<file path="src/rtl/date_year_display.sv">
// Purpose: captures alternating date/year BCD frames, checks them and multiplexes them onto a 4-digit 7-segment display.
// Latency: frame-to-register 1 cycle; seg/dp/an are registered, 1 cycle after digit index or register change.
// Backpressure: none; a frame is sampled every cycle, and illegal or out-of-order frames only raise sticky flags.
module date_year_display #(
   parameter int REFRESH_DIV = 100000,
   parameter int PAGE_SCANS  = 500
) (
   input  logic       clock,
   input  logic       reset,
   input  logic       date_year,
   input  logic [3:0] num3,
   input  logic [3:0] num2,
   input  logic [3:0] num1,
   input  logic [3:0] num0,
   output logic [6:0] seg,
   output logic       dp,
   output logic [3:0] an,
   output logic       date_valid,
   output logic       year_valid,
   output logic       bcd_err,
   output logic       seq_err
);

   localparam int RW = (REFRESH_DIV > 2) ? $clog2(REFRESH_DIV) : 1;
   localparam int SW = (PAGE_SCANS > 1) ? $clog2(PAGE_SCANS) : 1;
   localparam logic [RW-1:0] REFRESH_LAST = RW'(REFRESH_DIV - 1);
   localparam logic [SW-1:0] SCAN_LAST    = SW'(PAGE_SCANS - 1);

   typedef enum logic {
      SHOW_DATE = 1'b0,
      SHOW_YEAR = 1'b1
   } page_t;

   logic [15:0]   date_reg;
   logic [15:0]   year_reg;
   logic          prev_seen;
   logic          prev_type;
   logic          frame_legal;

   logic [RW-1:0] refresh_cnt;
   logic [SW-1:0] scan_cnt;
   logic [1:0]    digit_idx;
   page_t         page;

   logic [15:0]   page_digits;
   logic          page_valid;
   logic [3:0]    cur_digit;
   logic [3:0]    cur_anode;

   // Active-low segment pattern {g,f,e,d,c,b,a}; anything that is not a decimal digit is blank.
   function automatic logic [6:0] bcd_to_seg(input logic [3:0] d);
      logic [6:0] s;
      case (d)
         4'd0:    s = 7'h40;
         4'd1:    s = 7'h79;
         4'd2:    s = 7'h24;
         4'd3:    s = 7'h30;
         4'd4:    s = 7'h19;
         4'd5:    s = 7'h12;
         4'd6:    s = 7'h02;
         4'd7:    s = 7'h78;
         4'd8:    s = 7'h00;
         4'd9:    s = 7'h10;
         default: s = 7'h7F;
      endcase
      return s;
   endfunction

   assign frame_legal = (num3 <= 4'd9) && (num2 <= 4'd9) && (num1 <= 4'd9) && (num0 <= 4'd9);

   // Frame capture, legality flag and date/year alternation check.
   always_ff @(posedge clock) begin
      if (reset) begin
         date_reg   <= 16'h0000;
         year_reg   <= 16'h0000;
         date_valid <= 1'b0;
         year_valid <= 1'b0;
         bcd_err    <= 1'b0;
         seq_err    <= 1'b0;
         prev_seen  <= 1'b0;
         prev_type  <= 1'b0;
      end else begin
         if (frame_legal) begin
            if (date_year) begin
               year_reg   <= {num3, num2, num1, num0};
               year_valid <= 1'b1;
            end else begin
               date_reg   <= {num3, num2, num1, num0};
               date_valid <= 1'b1;
            end
         end else begin
            bcd_err <= 1'b1;
         end
         // Illegal frames still take part in the alternation check.
         if (prev_seen && (date_year == prev_type)) begin
            seq_err <= 1'b1;
         end
         prev_seen <= 1'b1;
         prev_type <= date_year;
      end
   end

   // Select the digit of the page currently on show and its anode pattern.
   always_comb begin
      page_digits = (page == SHOW_DATE) ? date_reg : year_reg;
      page_valid  = (page == SHOW_DATE) ? date_valid : year_valid;
      cur_digit   = 4'h0;
      cur_anode   = 4'b1111;
      case (digit_idx)
         2'd3: begin cur_digit = page_digits[15:12]; cur_anode = 4'b0111; end
         2'd2: begin cur_digit = page_digits[11:8];  cur_anode = 4'b1011; end
         2'd1: begin cur_digit = page_digits[7:4];   cur_anode = 4'b1101; end
         default: begin cur_digit = page_digits[3:0]; cur_anode = 4'b1110; end
      endcase
   end

   // Refresh timer, digit scan and page FSM, with registered display outputs.
   always_ff @(posedge clock) begin
      if (reset) begin
         refresh_cnt <= '0;
         scan_cnt    <= '0;
         digit_idx   <= 2'd3;
         page        <= SHOW_DATE;
         seg         <= 7'h7F;
         dp          <= 1'b1;
         an          <= 4'b0111;
      end else begin
         // Outputs follow the pre-edge state, so a same-cycle capture appears one cycle later.
         seg <= page_valid ? bcd_to_seg(cur_digit) : 7'h7F;
         dp  <= !((page == SHOW_DATE) && (digit_idx == 2'd2) && date_valid);
         an  <= cur_anode;

         if (refresh_cnt == REFRESH_LAST) begin
            refresh_cnt <= '0;
            if (digit_idx == 2'd0) begin
               digit_idx <= 2'd3;
               if (scan_cnt == SCAN_LAST) begin
                  scan_cnt <= '0;
                  page     <= (page == SHOW_DATE) ? SHOW_YEAR : SHOW_DATE;
               end else begin
                  scan_cnt <= scan_cnt + 1'b1;
               end
            end else begin
               digit_idx <= digit_idx - 2'd1;
            end
         end else begin
            refresh_cnt <= refresh_cnt + 1'b1;
         end
      end
   end

endmodule

</file>
<file path="config.mk">
export PLATFORM = asap7
export DESIGN_NAME = date_year_display
export DESIGN_NICKNAME = d
export VERILOG_FILES = /design/src/rtl/date_year_display.sv
export SDC_FILE = /design/constraint.sdc
export NUM_CORES = 1
export LEC_CHECK = 0
export ABC_AREA = 1
export BUFFER_PORTS_ARGS = -buffer_cell BUFx2_ASAP7_75t_R
export CAP_MARGIN = 20
export CORE_MARGIN = 0.5
export CORE_UTILIZATION = 50
export CORNER = BC
export CTS_CLUSTER_DIAMETER = 30
export DETAILED_ROUTE_END_ITERATION = 16
export PLACE_DENSITY = 0.68
export SYNTH_ARGS = -nofsm -noshare
export SYNTH_HDL_FRONTEND = slang
export SYNTH_SLANG_ARGS = --single-unit
</file>
<file path="constraint.sdc">
# times in ps, capacitances in fF
create_clock -name clock -period 510 [get_ports clock]
set_input_delay 0 -clock clock [delete_from_list [all_inputs] [get_ports clock]]
set_output_delay 0 -clock clock [all_outputs]
set_load 10 [all_outputs]
</file>
After elaboration in Yosys (flattened, before gate mapping):

Memories as Yosys holds them, arrays and structs flattened. A register that Yosys moved wholly into a read port is not among the register bits.
Cells that the tools add are included.
W data, S select, Z words.

* word-level logic and storage cells: 53
* flip-flop bits (word level): 72
* memories: 1
* output and inout bits: 16
* input bits: 19
* ROM bits: 112

Memories
* (no name shown): words 16, bits a word 7, read ports 1, clocked after memory_dff 1, wr ports 0, RTL line 53 `case (d)`

* $lt $le $gt $ge: 4
* bitwise gates (word level): 3
* reductions and logical operators: 14
* add/sub/neg operators: 3
* muxes and demuxes: 8
* eq/ne operators: 6

Operators by type and width (number)
* $pmux W4 S3: 2
* $add A17 B1 Y17 const B: 1
* $eq A17 B17 Y1 const B: 1
* $le A4 B4 Y1 const B: 4
* $mux W16: 1
* $add A9 B1 Y9 const B: 1
* $eq A9 B9 Y1 const B: 1
* $mux W9: 1
* $logic_and A1 B1 Y1: 6
* $reduce_and A2 Y1: 3
* $eq A2 B2 Y1 const B: 2
* $reduce_or A2 Y1: 2
* $mux W1: 3
* $not A1 Y1: 3
* $reduce_and A3 Y1: 1
* $eq A2 B1 Y1 const B: 1
* $logic_not A2 Y1: 1
* $mux W2: 1
* $sub A2 B1 Y2 const B: 1
* $eq A1 B1 Y1: 1
* $logic_not A1 Y1: 1

Logic depth before layout (Yosys ltp):

Gate-level depths: netlist of run 1.

* depth after elaboration: 5
* mapped depth: 11
* depth with buffers taken out: 10

Least setup slack after synthesis of run 1:

Ideal clock, no wire load.

* kind: reg2reg
* start point: reg digit_idx[0]
* end point: reg seg[1]
* setup time: 13.5 ps
* setup slack: 307.5 ps
* buffers on the path: 0
* data arrival time: 189.1 ps
* period minus slack after synthesis: 202.5 ps
* data required time: 496.5 ps
* stages on the path, launching flop included: 9
* path through: DFFHQNx1 > NAND2x2 > INVx2 > OAI21x1 > NAND2x2 > NOR2x2 > NAND2x2 > AOI21x1 > NAND2x1

* word-level cells in the longest chain between the ends: 2
* elaborated cells between the ends (all ways): 4
* classes of those cells: eq/ne (3); mux (1)

Ends and longest elaborated chain
* from (decl): RTL line 42 `logic [1:0] digit_idx;`
* from (signal assigned): RTL line 144 `digit_idx <= digit_idx - 2'd1;`
* $eq A2 B1 Y1 / $eq A2 B2 Y1 (equally long branches): RTL line 109 `case (digit_idx)`
* $pmux W4 S3 *: RTL line 109
* to (decl): RTL line 15 `output logic [6:0] seg,`

Every way passes the cells marked *; elsewhere a longest branch is shown, timed or not.
A chain may end at the register's enable or synchronous reset.

Worst setup path in the final report of run 1:

* start point: reg page
* end point: reg seg[1]

* word-level cells in the longest chain between the ends: 3
* elaborated cells between the ends (all ways): 5
* classes of those cells: mux (3); bitwise (1); reduce/logical (1)

Ends and longest elaborated chain
* from (decl): RTL line 43 `page_t page;`
* from (signal assigned): RTL line 139 `page <= (page == SHOW_DATE) ? SHOW_YEAR : SHOW_DATE;`
* branches (longest 3 deep; another with $mux W16)

Several ways; the timed one is not identified.

==> results of run 1 <==
worst min-delay path, stage by stage:
cell and delay (ps):
BUFx2 10, BUFx2 12, BUFx2 13, BUFx2 15
OAI21x1 9, AOI21x1 6
routing by layer:
metal,track usage,wire length [um],vias up
M1,-,-,1747
M2,0.2170,454,2208
M3,0.1788,506,124
M4,0.02490,45,30
M5,0.02947,25,0
M6,0,0,0
M7,0,0,-
power breakdown:
group	switching [mW]	total [mW]	internal (mW)
combinational	0.0356	0.0645	0.0289
sequential	0.00620	0.248	0.241
clock	0.0914	0.216	0.125
cell type report:
type | instances | area share
clock buffers | 13 | 0.03053
multi-input cells | 320 | 0.4719
repair buffers | 109 | 0.1077
inverters | 68 | 0.04235
well taps | 82 | 0.03230
clock inverters | 3 | 0.003939
flip-flops and latches | 79 | 0.3112
final timing paths:
path | endpoint | slack [ps] | startpoint | cells past startpoint
max reg2reg | seg[1]$_SDFF_PP1_ | 230 | page$_SDFFE_PP0P_ | 9
min | date_reg[9]$_SDFFE_PP0P_ | 3 | num2[1] | 6
min reg2reg | year_reg[7]$_SDFFE_PP0P_ | 36 | year_reg[7]$_SDFFE_PP0P_ | 1
max | seg[1]$_SDFF_PP1_ | 230 | page$_SDFFE_PP0P_ | 9
synthesized netlist by cell type, drive strengths merged:
library cell | n | area, um^2
AND2 | 6 | 0.5249
AND3 | 13 | 1.137
AO21 | 6 | 0.5249
AOI21 | 59 | 6.882
BUF | 16 | 1.604
DFFHQN | 79 | 23.04
INV | 68 | 3.120
NAND2 | 68 | 6.357
NAND3 | 16 | 2.697
NOR2 | 63 | 5.978
NOR3 | 8 | 1.283
OA21 | 7 | 0.7144
OAI21 | 57 | 6.648
OR2 | 5 | 0.4374
OR4 | 3 | 0.3062
XOR2 | 9 | 1.443
kinds of logic (layout without fill, tap and decap cells):
kind of cell,after synthesis,after routing,synth area share
DFF,79,79,0.3674
AOI/OAI and AO/OA,129,129,0.2356
xor gates and xnor gates,9,9,0.02302
buffers and inverters,84,193,0.07535
and+or+nand+nor,182,182,0.2986
through the flow:
stage / setup slack [ps] / total power [mW]
after floorplan: 307.5 / 0.2952
after CTS: 227.6 / 0.5292
after global routing: 217.2 / 0.5399
final: 229.9 / 0.5285
after detailed placement: 229.4 / 0.3079
after global placement: 234.6 / 0.3074
cells in the final DEF, fill, tap and decap left out, drive strengths merged, types with 5 or more instances in the layout:
cell type,Yosys,final
BUF,16,122
NAND3,16,16
AO21,6,6
AOI21,59,59
XOR2,9,9
DFFHQN,79,79
AND2,6,6
INV,68,71
NAND2,68,68
OR2,5,5
OAI21,57,57
AND3,13,13
OA21,7,7
NOR2,63,63
NOR3,8,8
what timing repair did:
action,in CTS,in global routing
gates resized for setup,0,0
hold buffers,73,0
endpoints found under the hold margin,48,0
==> summary.txt, run 1 <==
Setup path
  – Max stage delay cell, worst path: DFFHQNx1
  – Crit path capture type: register
  – Worst Path Required: between 500 and 600 ps
  – Most frequent cell on the critical path: NAND2x1
  – CP cell instances: INVx6, NAND2x1, AOI21x1, INVx1, NAND2x1, NOR2x1, OA21x2, NAND2x1, NAND2x1
  – Crit path DAT: 319 ps
  – CP max stage delay: roughly 120 ps
  – CP delay by family, top: flip-flops
  – CP Launch Type: register
  – Crit Path Class: register to register
  – Buf/Inv on CP: 2
  – Largest fanout on the critical path: 24

Synth
  – Netlist Area Pre-Place: around 63 um^2
  – Mean area per synthesized cell: about 0.13 um^2
  – Yosys warns: 1
  – Sequential-to-total area share from yosys stat: 0.3674
  – Net Count, Synth: about 500
  – Cells after Synth: 483
  – Yosys reg bits: 79
  – Synth unique cells: 27

Routing
  – Vias per inst: a little over 6
  – Starting DRT DRC Count: between 40 and 50
  – Wirelength per Cell: 1.530 um
  – DRC viols: 0
  – Routed WL: ~1.0 mm
  – Vias: 4109
  – Pre-antenna DRT Iters: 4
  – Antenna Nets Post-Route: 0

Timing
  – Hold WS: about 3.3 ps
  – Crit path time final: about 280 ps
  – Slew Limit Fails: 0
  – Worst relative slew slack: 0.2307
  – Final Hold Fails: 0
  – TNS Setup: 0 ps
  – Period utilisation layout: 0.5492
  – Final setup violation count: 0
  – Worst Tran Pin Value: 246.2 ps
  – Fmax: 3570 MHz
  – RSZ-0062 raised after global routing: no
  – Clk_skew: about 3.2 ps

Clocking
  – Clk Latency, worst-skew pair: approximately 49 ps
  – H-tree levels: 3
  – Postcts setup bufs: 0
  – Total CTS buffers: 9
  – CTS tree: built
  – Num Clock Sinks: between 70 and 80
  – Longest Clk Path Bufs: 2
  – Clk slew on worst S/H paths: roughly 20 ps
  – CTS Root Cell: BUFx4

Place
  – Placed Area: 66.15 um^2
  – Gpl congestion: between 0.5 and 0.6
  – HPWL after detailed placement: 729.7 um
  – Placed insts: ~590
  – Port Buffer Count: 34

Floorplanning
  – Starting Density: 0.5091
  – Total core area: around 120 um^2
  – Die Y: around 12 um
  – Die Wd: 12.20 um
  – Number of placed I/O pins: 35
  – # rows: 41
  – Die Footprint: ~150 um^2

GRT
  – First-pass GRT wire length: between 1.5 and 2 mm
  – Largest net degree at the start of global routing: 44
  – Remaining global-route overflow: 0
  – Total GRT Usage: 0.09182
  – Vias in the first global route: just under 4000

Run
  – Max-cap violations: 0

Layout
  – Post-Layout Inst Area: about 74 um^2
  – # diodes: 0
  – Post-Route Utilization: 0.6011
  – Register Area: 23.04 um^2
  – Synthesis-to-layout area growth: 18.07%
  – Multi-input combinational cell area: between 30 and 40 um^2
  – Share of cells above drive strength 1: 0.2939
  – Final cell count without fillers: ~670
  – Net count, final: just over 600
  – Max reg flops: 17
  – Fillers: 622

Pwr
  – Power Density: slightly above 7000 nW/um^2
  – Maximum vdd drop: 4.329 mV
  – Leak: 42.91 nW

Status
  – Status: completed

Hold path
  – Worst hold path type: input pin to register
(Power assumes the default switching activity.)
==> inputs of run 2 (changes only) <==
==> constraint.sdc (replaced) <==
# times in ps, capacitances in fF
create_clock -name clock -period 260 [get_ports clock]
set_input_delay 0 -clock clock [delete_from_list [all_inputs] [get_ports clock]]
set_output_delay 0 -clock clock [all_outputs]
set_load 10 [all_outputs]
==> run 2 against run 1 <==
Combinational power grew 89%. Wire length shrank 0.58%. Count of clock-buffer cells in the layout shrank 3. Critical path depth is the same. Non-clock buffer count grew 9. Cell count grew 1.2%. First-iteration DRC count grew 4.5%. Clock skew shrank 0.33 ps. Final area grew 0.14%. Sequential share of layout area is essentially flat.
==> summary.txt, run 2 (synthesis results as in run 1) <==
Place
  – Gpl congestion: 0.5187 (-3.0%)
  – Port Buffer Count: 34 (unchanged)
  – HPWL after detailed placement: 737.6 um (+1.1%)
  – Placed Area: 66.82 um^2 (+1.0%)

Setup path
  – Reg-to-Reg End: seg[1]$_SDFF_PP1_
  – Crit Path Class: register to register
  – FF-to-FF Start: page$_SDFFE_PP0P_
  – Worst reg2reg path depth: 9 (unchanged)
  – CP Launch Type: register
  – Crit path DAT: 263 ps (-56 ps)
  – Largest fanout on the critical path: 11 (-54%)
  – Crit path capture type: register
  – Worst Path Required: 297 ps (-252 ps)
  – Reg2reg setup slack: 34 ps (-196 ps)

Clocking
  – Total CTS buffers: 9 (unchanged)
  – Clk slew on worst S/H paths: 21 ps (about the same)
  – CTS tree: built
  – CTS Root Cell: BUFx4
  – Clk Latency, worst-skew pair: 49 ps (about the same)
  – Num Clock Sinks: 79 (unchanged)
  – Longest Clk Path Bufs: 2 (unchanged)
  – CTS resizes: 0 (unchanged)
  – H-tree levels: 3 (unchanged)

Hold path
  – Destination of the worst hold path: date_reg[8]$_SDFFE_PP0P_
  – Hold Startpoint: num2[0]
  – Worst hold path type: input pin to register
  – Hold Path Depth: 6 (unchanged)

Routing
  – Vias per inst: 6.053 (-0.72%)
  – Pre-antenna DRT Iters: 2 (-2)
  – DRC viols: 0 (unchanged)
  – Antenna Nets Post-Route: 0 (unchanged)
  – Wirelength per Cell: 1.503 um (-1.7%)
  – Vias: 4128 (+0.46%)
  – Routed WL: 1.025 mm (-0.58%)
  – Starting DRT DRC Count: 46 (+4.5%)

Timing
  – Crit path time final: 225.8 ps (-54.26 ps)
  – Hold WS: 2.784 ps (-0.4952 ps)
  – Period utilisation layout: 0.8686 (+0.3194)
  – TNS Setup: 0 ps (unchanged)
  – Slew Limit Fails: 0 (unchanged)
  – Final setup violation count: 0 (unchanged)
  – RSZ-0062 raised after global routing: no
  – Clk_skew: 2.840 ps (-0.3292 ps)
  – Final Hold Fails: 0 (unchanged)
  – Worst Tran Pin Value: 105.2 ps (-140.9 ps)
  – Fmax: 4428 MHz (+24%)
  – Worst relative slew slack: 0.6711 (+0.4404)

Pwr
  – Leak: 43.23 nW (+0.73%)
  – Power Density: 12640 nW/um^2 (+77%)
  – Reg power frac: 0.518 (+0.049)
  – Maximum vdd drop: 5.749 mV (+33%)
  – Psw: 263.2 uW (+97%)
  – Internal power: 674.0 uW (+71%)
  – Comb power frac: 0.131 (+0.009)
  – Clock power share: 0.351 (-0.058)
  – Switching part of the total power: 0.2808 (+0.02864)

Floorplanning
  – # rows: 41 (unchanged)
  – Total core area: 123.1 um^2 (unchanged)
  – Die Y: 12.20 um (unchanged)
  – Starting Density: 0.5091 (unchanged)
  – Die Footprint: 148.8 um^2 (unchanged)
  – Die Wd: 12.20 um (unchanged)
  – Number of placed I/O pins: 35 (unchanged)

Layout
  – Commonest non-fill, non-tap cell in the layout: BUFx2
  – Max reg flops: 17 (unchanged)
  – Net count, final: 615 (+1.5%)
  – Share of cells above drive strength 1: 0.3033 (+0.009414)
  – Synthesis-to-layout area growth: 18.23%
  – Post-Layout Inst Area: 74.12 um^2 (+0.14%)
  – Post-Route Utilization: 0.6019 (+0.0008290)
  – # diodes: 0 (unchanged)
  – Most frequent cells in the layout: 109 x BUFx2, 79 x DFFHQNx1, 62 x INVx1

GRT
  – Vias in the first global route: 3916 (-1.3%)
  – First-pass GRT wire length: 1.759 mm (unchanged)
  – Total GRT Usage: 0.09203 (+0.0002079)
  – Largest net degree at the start of global routing: 34 (-23%)
  – Remaining global-route overflow: 0 (unchanged)

Run
  – Max-cap violations: 0 (unchanged)

Status
  – Status: completed
[run 2: cell count changes in the layout (fill, tap and decap cells not counted)]
cell	before	now
BUFx12	2	0
INVx6	2	3
BUFx2	107	109
INVx3	2	3
BUFx3	2	8
BUFx24	2	1
BUFx6f	0	1
[run 2: power by group through the flow]
stage	registers [mW]	logic [mW]	clock network, mW
4_1_cts	0.486	0.122	0.334
2_1_floorplan	0.503	0.0766	0
3_3_place_gp	0.504	0.0961	0
3_5_place_dp	0.504	0.0968	0
6_report	0.486	0.122	0.329
5_1_grt	0.486	0.128	0.347
[run 2: how the worst max path moves through the flow]
| stage | from | endpoint | slack, ps | cells after the start |
|---|---|---|---|---|
| 6_report | page$_SDFFE_PP0P_ | seg[1]$_SDFF_PP1_ | 34 | 9 |
| 5_1_grt | page$_SDFFE_PP0P_ | seg[1]$_SDFF_PP1_ | 25 | 9 |
| 4_1_cts | page$_SDFFE_PP0P_ | seg[1]$_SDFF_PP1_ | 35 | 9 |
| 3_5_place_dp | page$_SDFFE_PP0P_ | seg[1]$_SDFF_PP1_ | 39 | 9 |
| 3_3_place_gp | page$_SDFFE_PP0P_ | seg[1]$_SDFF_PP1_ | 42 | 9 |
| 2_1_floorplan | digit_idx[0]$_SDFFE_PP1P_ | seg[1]$_SDFF_PP1_ | 57 | 8 |
[run 2: final cells by class]
cell class | instances | area [um^2]
inverters | 68 | 3.135
well taps | 82 | 2.391
clock inverters | 5 | 0.4811
flip-flops and latches | 79 | 23.04
repair buffers | 118 | 8.792
multi-input cells | 320 | 34.93
clock buffers | 10 | 1.356
fillers | 616 | 49.02
[run 2: what timing repair did]
action                    CTS  global route
hold buffers               75             0
hold endpoints to repair   56             0
setup buffers               0             0
[run 2: layer usage]
layer  up-vias  part of all wire  wire length (um)  GRT usage
M5           0             0.024                25    0.02919
M2        2217              0.45               458     0.2234
M7           -                 0                 0          0
M6           0                 0                 0          0
M1        1764                 -                 -          -
M4          35             0.038                39    0.02329
M3         112              0.49               502     0.1759
[run 2: through the flow]
| step | instances | total power [mW] | setup slack [ps] |
|---|---|---|---|
| 6_report | 682 | 0.9372 | 34.15 |
| 4_1_cts | 682 | 0.9420 | 34.70 |
| 3_5_place_dp | 592 | 0.6008 | 39.20 |
| 2_1_floorplan | 483 | 0.5791 | 57.45 |
| 3_3_place_gp | 592 | 0.6000 | 41.57 |
| 5_1_grt | 682 | 0.9614 | 24.90 |
[run 2: worst max-delay path, stage by stage (launching register included)]
cell and delay [ps]:
DFFHQNx1 64, BUFx3 34, NAND2x1 18, INVx1 9, OAI21x1 10, NAND2x1 8
NOR2x1 24, OA21x2 28, NAND2x1 8, NAND2x1 8
==> inputs of run 3 (changes only) <==
--- a/config.mk
+++ b/config.mk
@@ -14,6 +14,7 @@
 export CTS_CLUSTER_DIAMETER = 30
 export DETAILED_ROUTE_END_ITERATION = 16
 export PLACE_DENSITY = 0.68
+export RECOVER_POWER = 25
 export SYNTH_ARGS = -nofsm -noshare
 export SYNTH_HDL_FRONTEND = slang
 export SYNTH_SLANG_ARGS = --single-unit
==> run 3 against run 2 <==
Sequential share of layout area up 0.055 points. Combinational power about the same. Via count up 0.12%. Clock power about the same. Sequential power about the same. Sequential cell count unchanged. Wire length about the same. Non-clock buffer count unchanged. Highest routed layer unchanged.
==> summary.txt, run 3 (synthesis results as in run 1) <==
Layout
  – Commonest non-fill, non-tap cell in the layout: BUFx2
  – Share of cells above drive strength 1: 0.3000 (-0.003333)
  – # diodes: 0 (unchanged)
  – Max reg flops: 17 (unchanged)
  – Synthesis-to-layout area growth: 18.02%
  – Fillers: 617 (+0.16%)
  – Most frequent cells in the layout: 112 x BUFx2, 79 x DFFHQNx1, 64 x INVx1
  – Net count, final: 615 (unchanged)

Pwr
  – Power Density: 12670 nW/um^2 (+0.22%)
  – Maximum vdd drop: 5.748 mV (about the same)
  – Leak: 42.94 nW (-0.66%)
  – Total power: 937.7 uW (about the same)

Routing
  – Starting DRT DRC Count: 49 (+6.5%)
  – Wirelength per Cell: 1.504 um (about the same)
  – Antenna Nets Post-Route: 0 (unchanged)
  – M2 WL: 453 um (-1.1%)
  – DRC viols: 0 (unchanged)
  – Vias: 4133 (+0.12%)
  – M4 wire length: 42 um (+7.7%)
  – Routed WL: 1.026 mm (about the same)
  – DR WL M3: 505 um (+0.60%)
  – Pre-antenna DRT Iters: 2 (unchanged)
  – Vias per inst: 6.060 (+0.12%)

Setup path
  – Critical path origin: page$_SDFFE_PP0P_
  – FF-to-FF Start: page$_SDFFE_PP0P_
  – Worst Path Required: 297 ps (about the same)
  – Largest fanout on the critical path: 11 (unchanged)
  – CP Launch Type: register
  – Crit Path Class: register to register
  – Crit path capture type: register
  – Crit path DAT: 263 ps (about the same)

Timing
  – Final Hold Fails: 0 (unchanged)
  – Clk_skew: 2.811 ps (-0.02944 ps)
  – TNS Setup: 0 ps (unchanged)
  – Period utilisation layout: 0.8681 (about the same)
  – Worst Tran Pin Value: 143.0 ps (+37.71 ps)
  – Worst relative slew slack: 0.5533 (-0.1179)
  – RSZ-0062 raised after global routing: no
  – Final setup violation count: 0 (unchanged)
  – Fmax: 4431 MHz (about the same)
  – Slew Limit Fails: 0 (unchanged)
  – Crit path time final: 225.7 ps (-0.1451 ps)

Clocking
  – Longest Clk Path Bufs: 2 (unchanged)
  – Clk slew on worst S/H paths: 21 ps (about the same)
  – H-tree levels: 3 (unchanged)
  – CTS tree: built
  – Num Clock Sinks: 79 (unchanged)
  – Clk Latency, worst-skew pair: 49 ps (about the same)
  – Total CTS buffers: 9 (unchanged)
  – CTS resizes: 0 (unchanged)
  – Postcts setup bufs: 0 (unchanged)
  – CTS Root Cell: BUFx4

Run
  – Max-cap violations: 0 (unchanged)

Hold path
  – Worst hold path type: input pin to register
  – Hold Startpoint: num2[0]

GRT
  – Vias in the first global route: 3916 (unchanged)
  – Remaining global-route overflow: 0 (unchanged)
  – Largest net degree at the start of global routing: 34 (unchanged)
  – Total GRT Usage: 0.09203 (unchanged)
  – First-pass GRT wire length: 1.759 mm (unchanged)

Place
  – Gpl congestion: 0.5187 (unchanged)
  – Port Buffer Count: 34 (unchanged)
  – HPWL after detailed placement: 737.6 um (unchanged)

Floorplanning
  – Die Wd: 12.20 um (unchanged)
  – Die Footprint: 148.8 um^2 (unchanged)
  – # rows: 41 (unchanged)
  – Starting Density: 0.5091 (unchanged)
  – Die Y: 12.20 um (unchanged)
  – Total core area: 123.1 um^2 (unchanged)
  – Number of placed I/O pins: 35 (unchanged)

Status
  – Status: completed
-- run 3: changes by cell type in the layout (fill, tap and decap cells not counted) --
| cell | previous run | this run |
|---|---|---|
| BUFx2 | 109 | 112 |
| BUFx3 | 8 | 6 |
| INVx1 | 62 | 64 |
| INVx2 | 4 | 2 |
| BUFx6f | 1 | 0 |
-- run 3: worst max-delay path, cell delays in order (launching register included) --
cell      delay [ps]
DFFHQNx1          64
BUFx3             34
NAND2x1           18
INVx1              9
OAI21x1           10
NAND2x1            8
NOR2x1            24
OA21x2            28
NAND2x1            8
NAND2x1            8
-- run 3: area by class of cell --
cell class / instances / area (um^2) / share of cell area
inverter: 68 / 3.106 / 0.04197
sequential: 79 / 23.04 / 0.3113
multi-input combinational: 320 / 34.93 / 0.4721
clock inverter: 5 / 0.4811 / 0.006502
timing repair buffer: 118 / 8.690 / 0.1174
tap: 82 / 2.391 / 0.03232
clock buffer: 10 / 1.356 / 0.01833
-- run 3: per-stage QoR --
stage	hold WS (ps)	area, um^2	instances	setup WS [ps]	util
final	2.721	73.99	682	34.30	0.6009
after global routing	1.040	73.99	682	24.90	0.6009
after CTS	0.1666	74.12	682	34.70	0.6019
after detailed placement	18.91	66.82	592	39.20	0.5426
after global placement	18.18	66.82	592	41.57	0.5426
after floorplan	2.723	62.69	483	57.45	-
-- run 3: worst paths after layout --
kind	slack [ps]	cells after the start	to
hold / removal	3	6	date_reg[8]$_SDFFE_PP0P_
setup reg to reg	34	9	seg[1]$_SDFF_PP1_
setup / recovery	34	9	seg[1]$_SDFF_PP1_
hold reg to reg	36	1	year_reg[4]$_SDFFE_PP0P_
-- run 3: power by group --
part           internal [mW]  switching (mW)
clock network          0.148           0.181
logic                 0.0528          0.0700
registers              0.473          0.0121
total                  0.675           0.263
-- run 3: layer usage --
layer,GRT usage,share of wire,up-vias
M5,0.02919,0.024,0
M4,0.02329,0.041,35
M6,0,0,0
M3,0.1759,0.49,120
M1,-,-,1764
M7,0,0,-
M2,0.2234,0.44,2214
-- run 3: timing repair --
item                                   in CTS  in global routing
endpoints found under the hold margin      56                  0
hold buffers                               75                  0
setup endpoints to repair                   0                  0
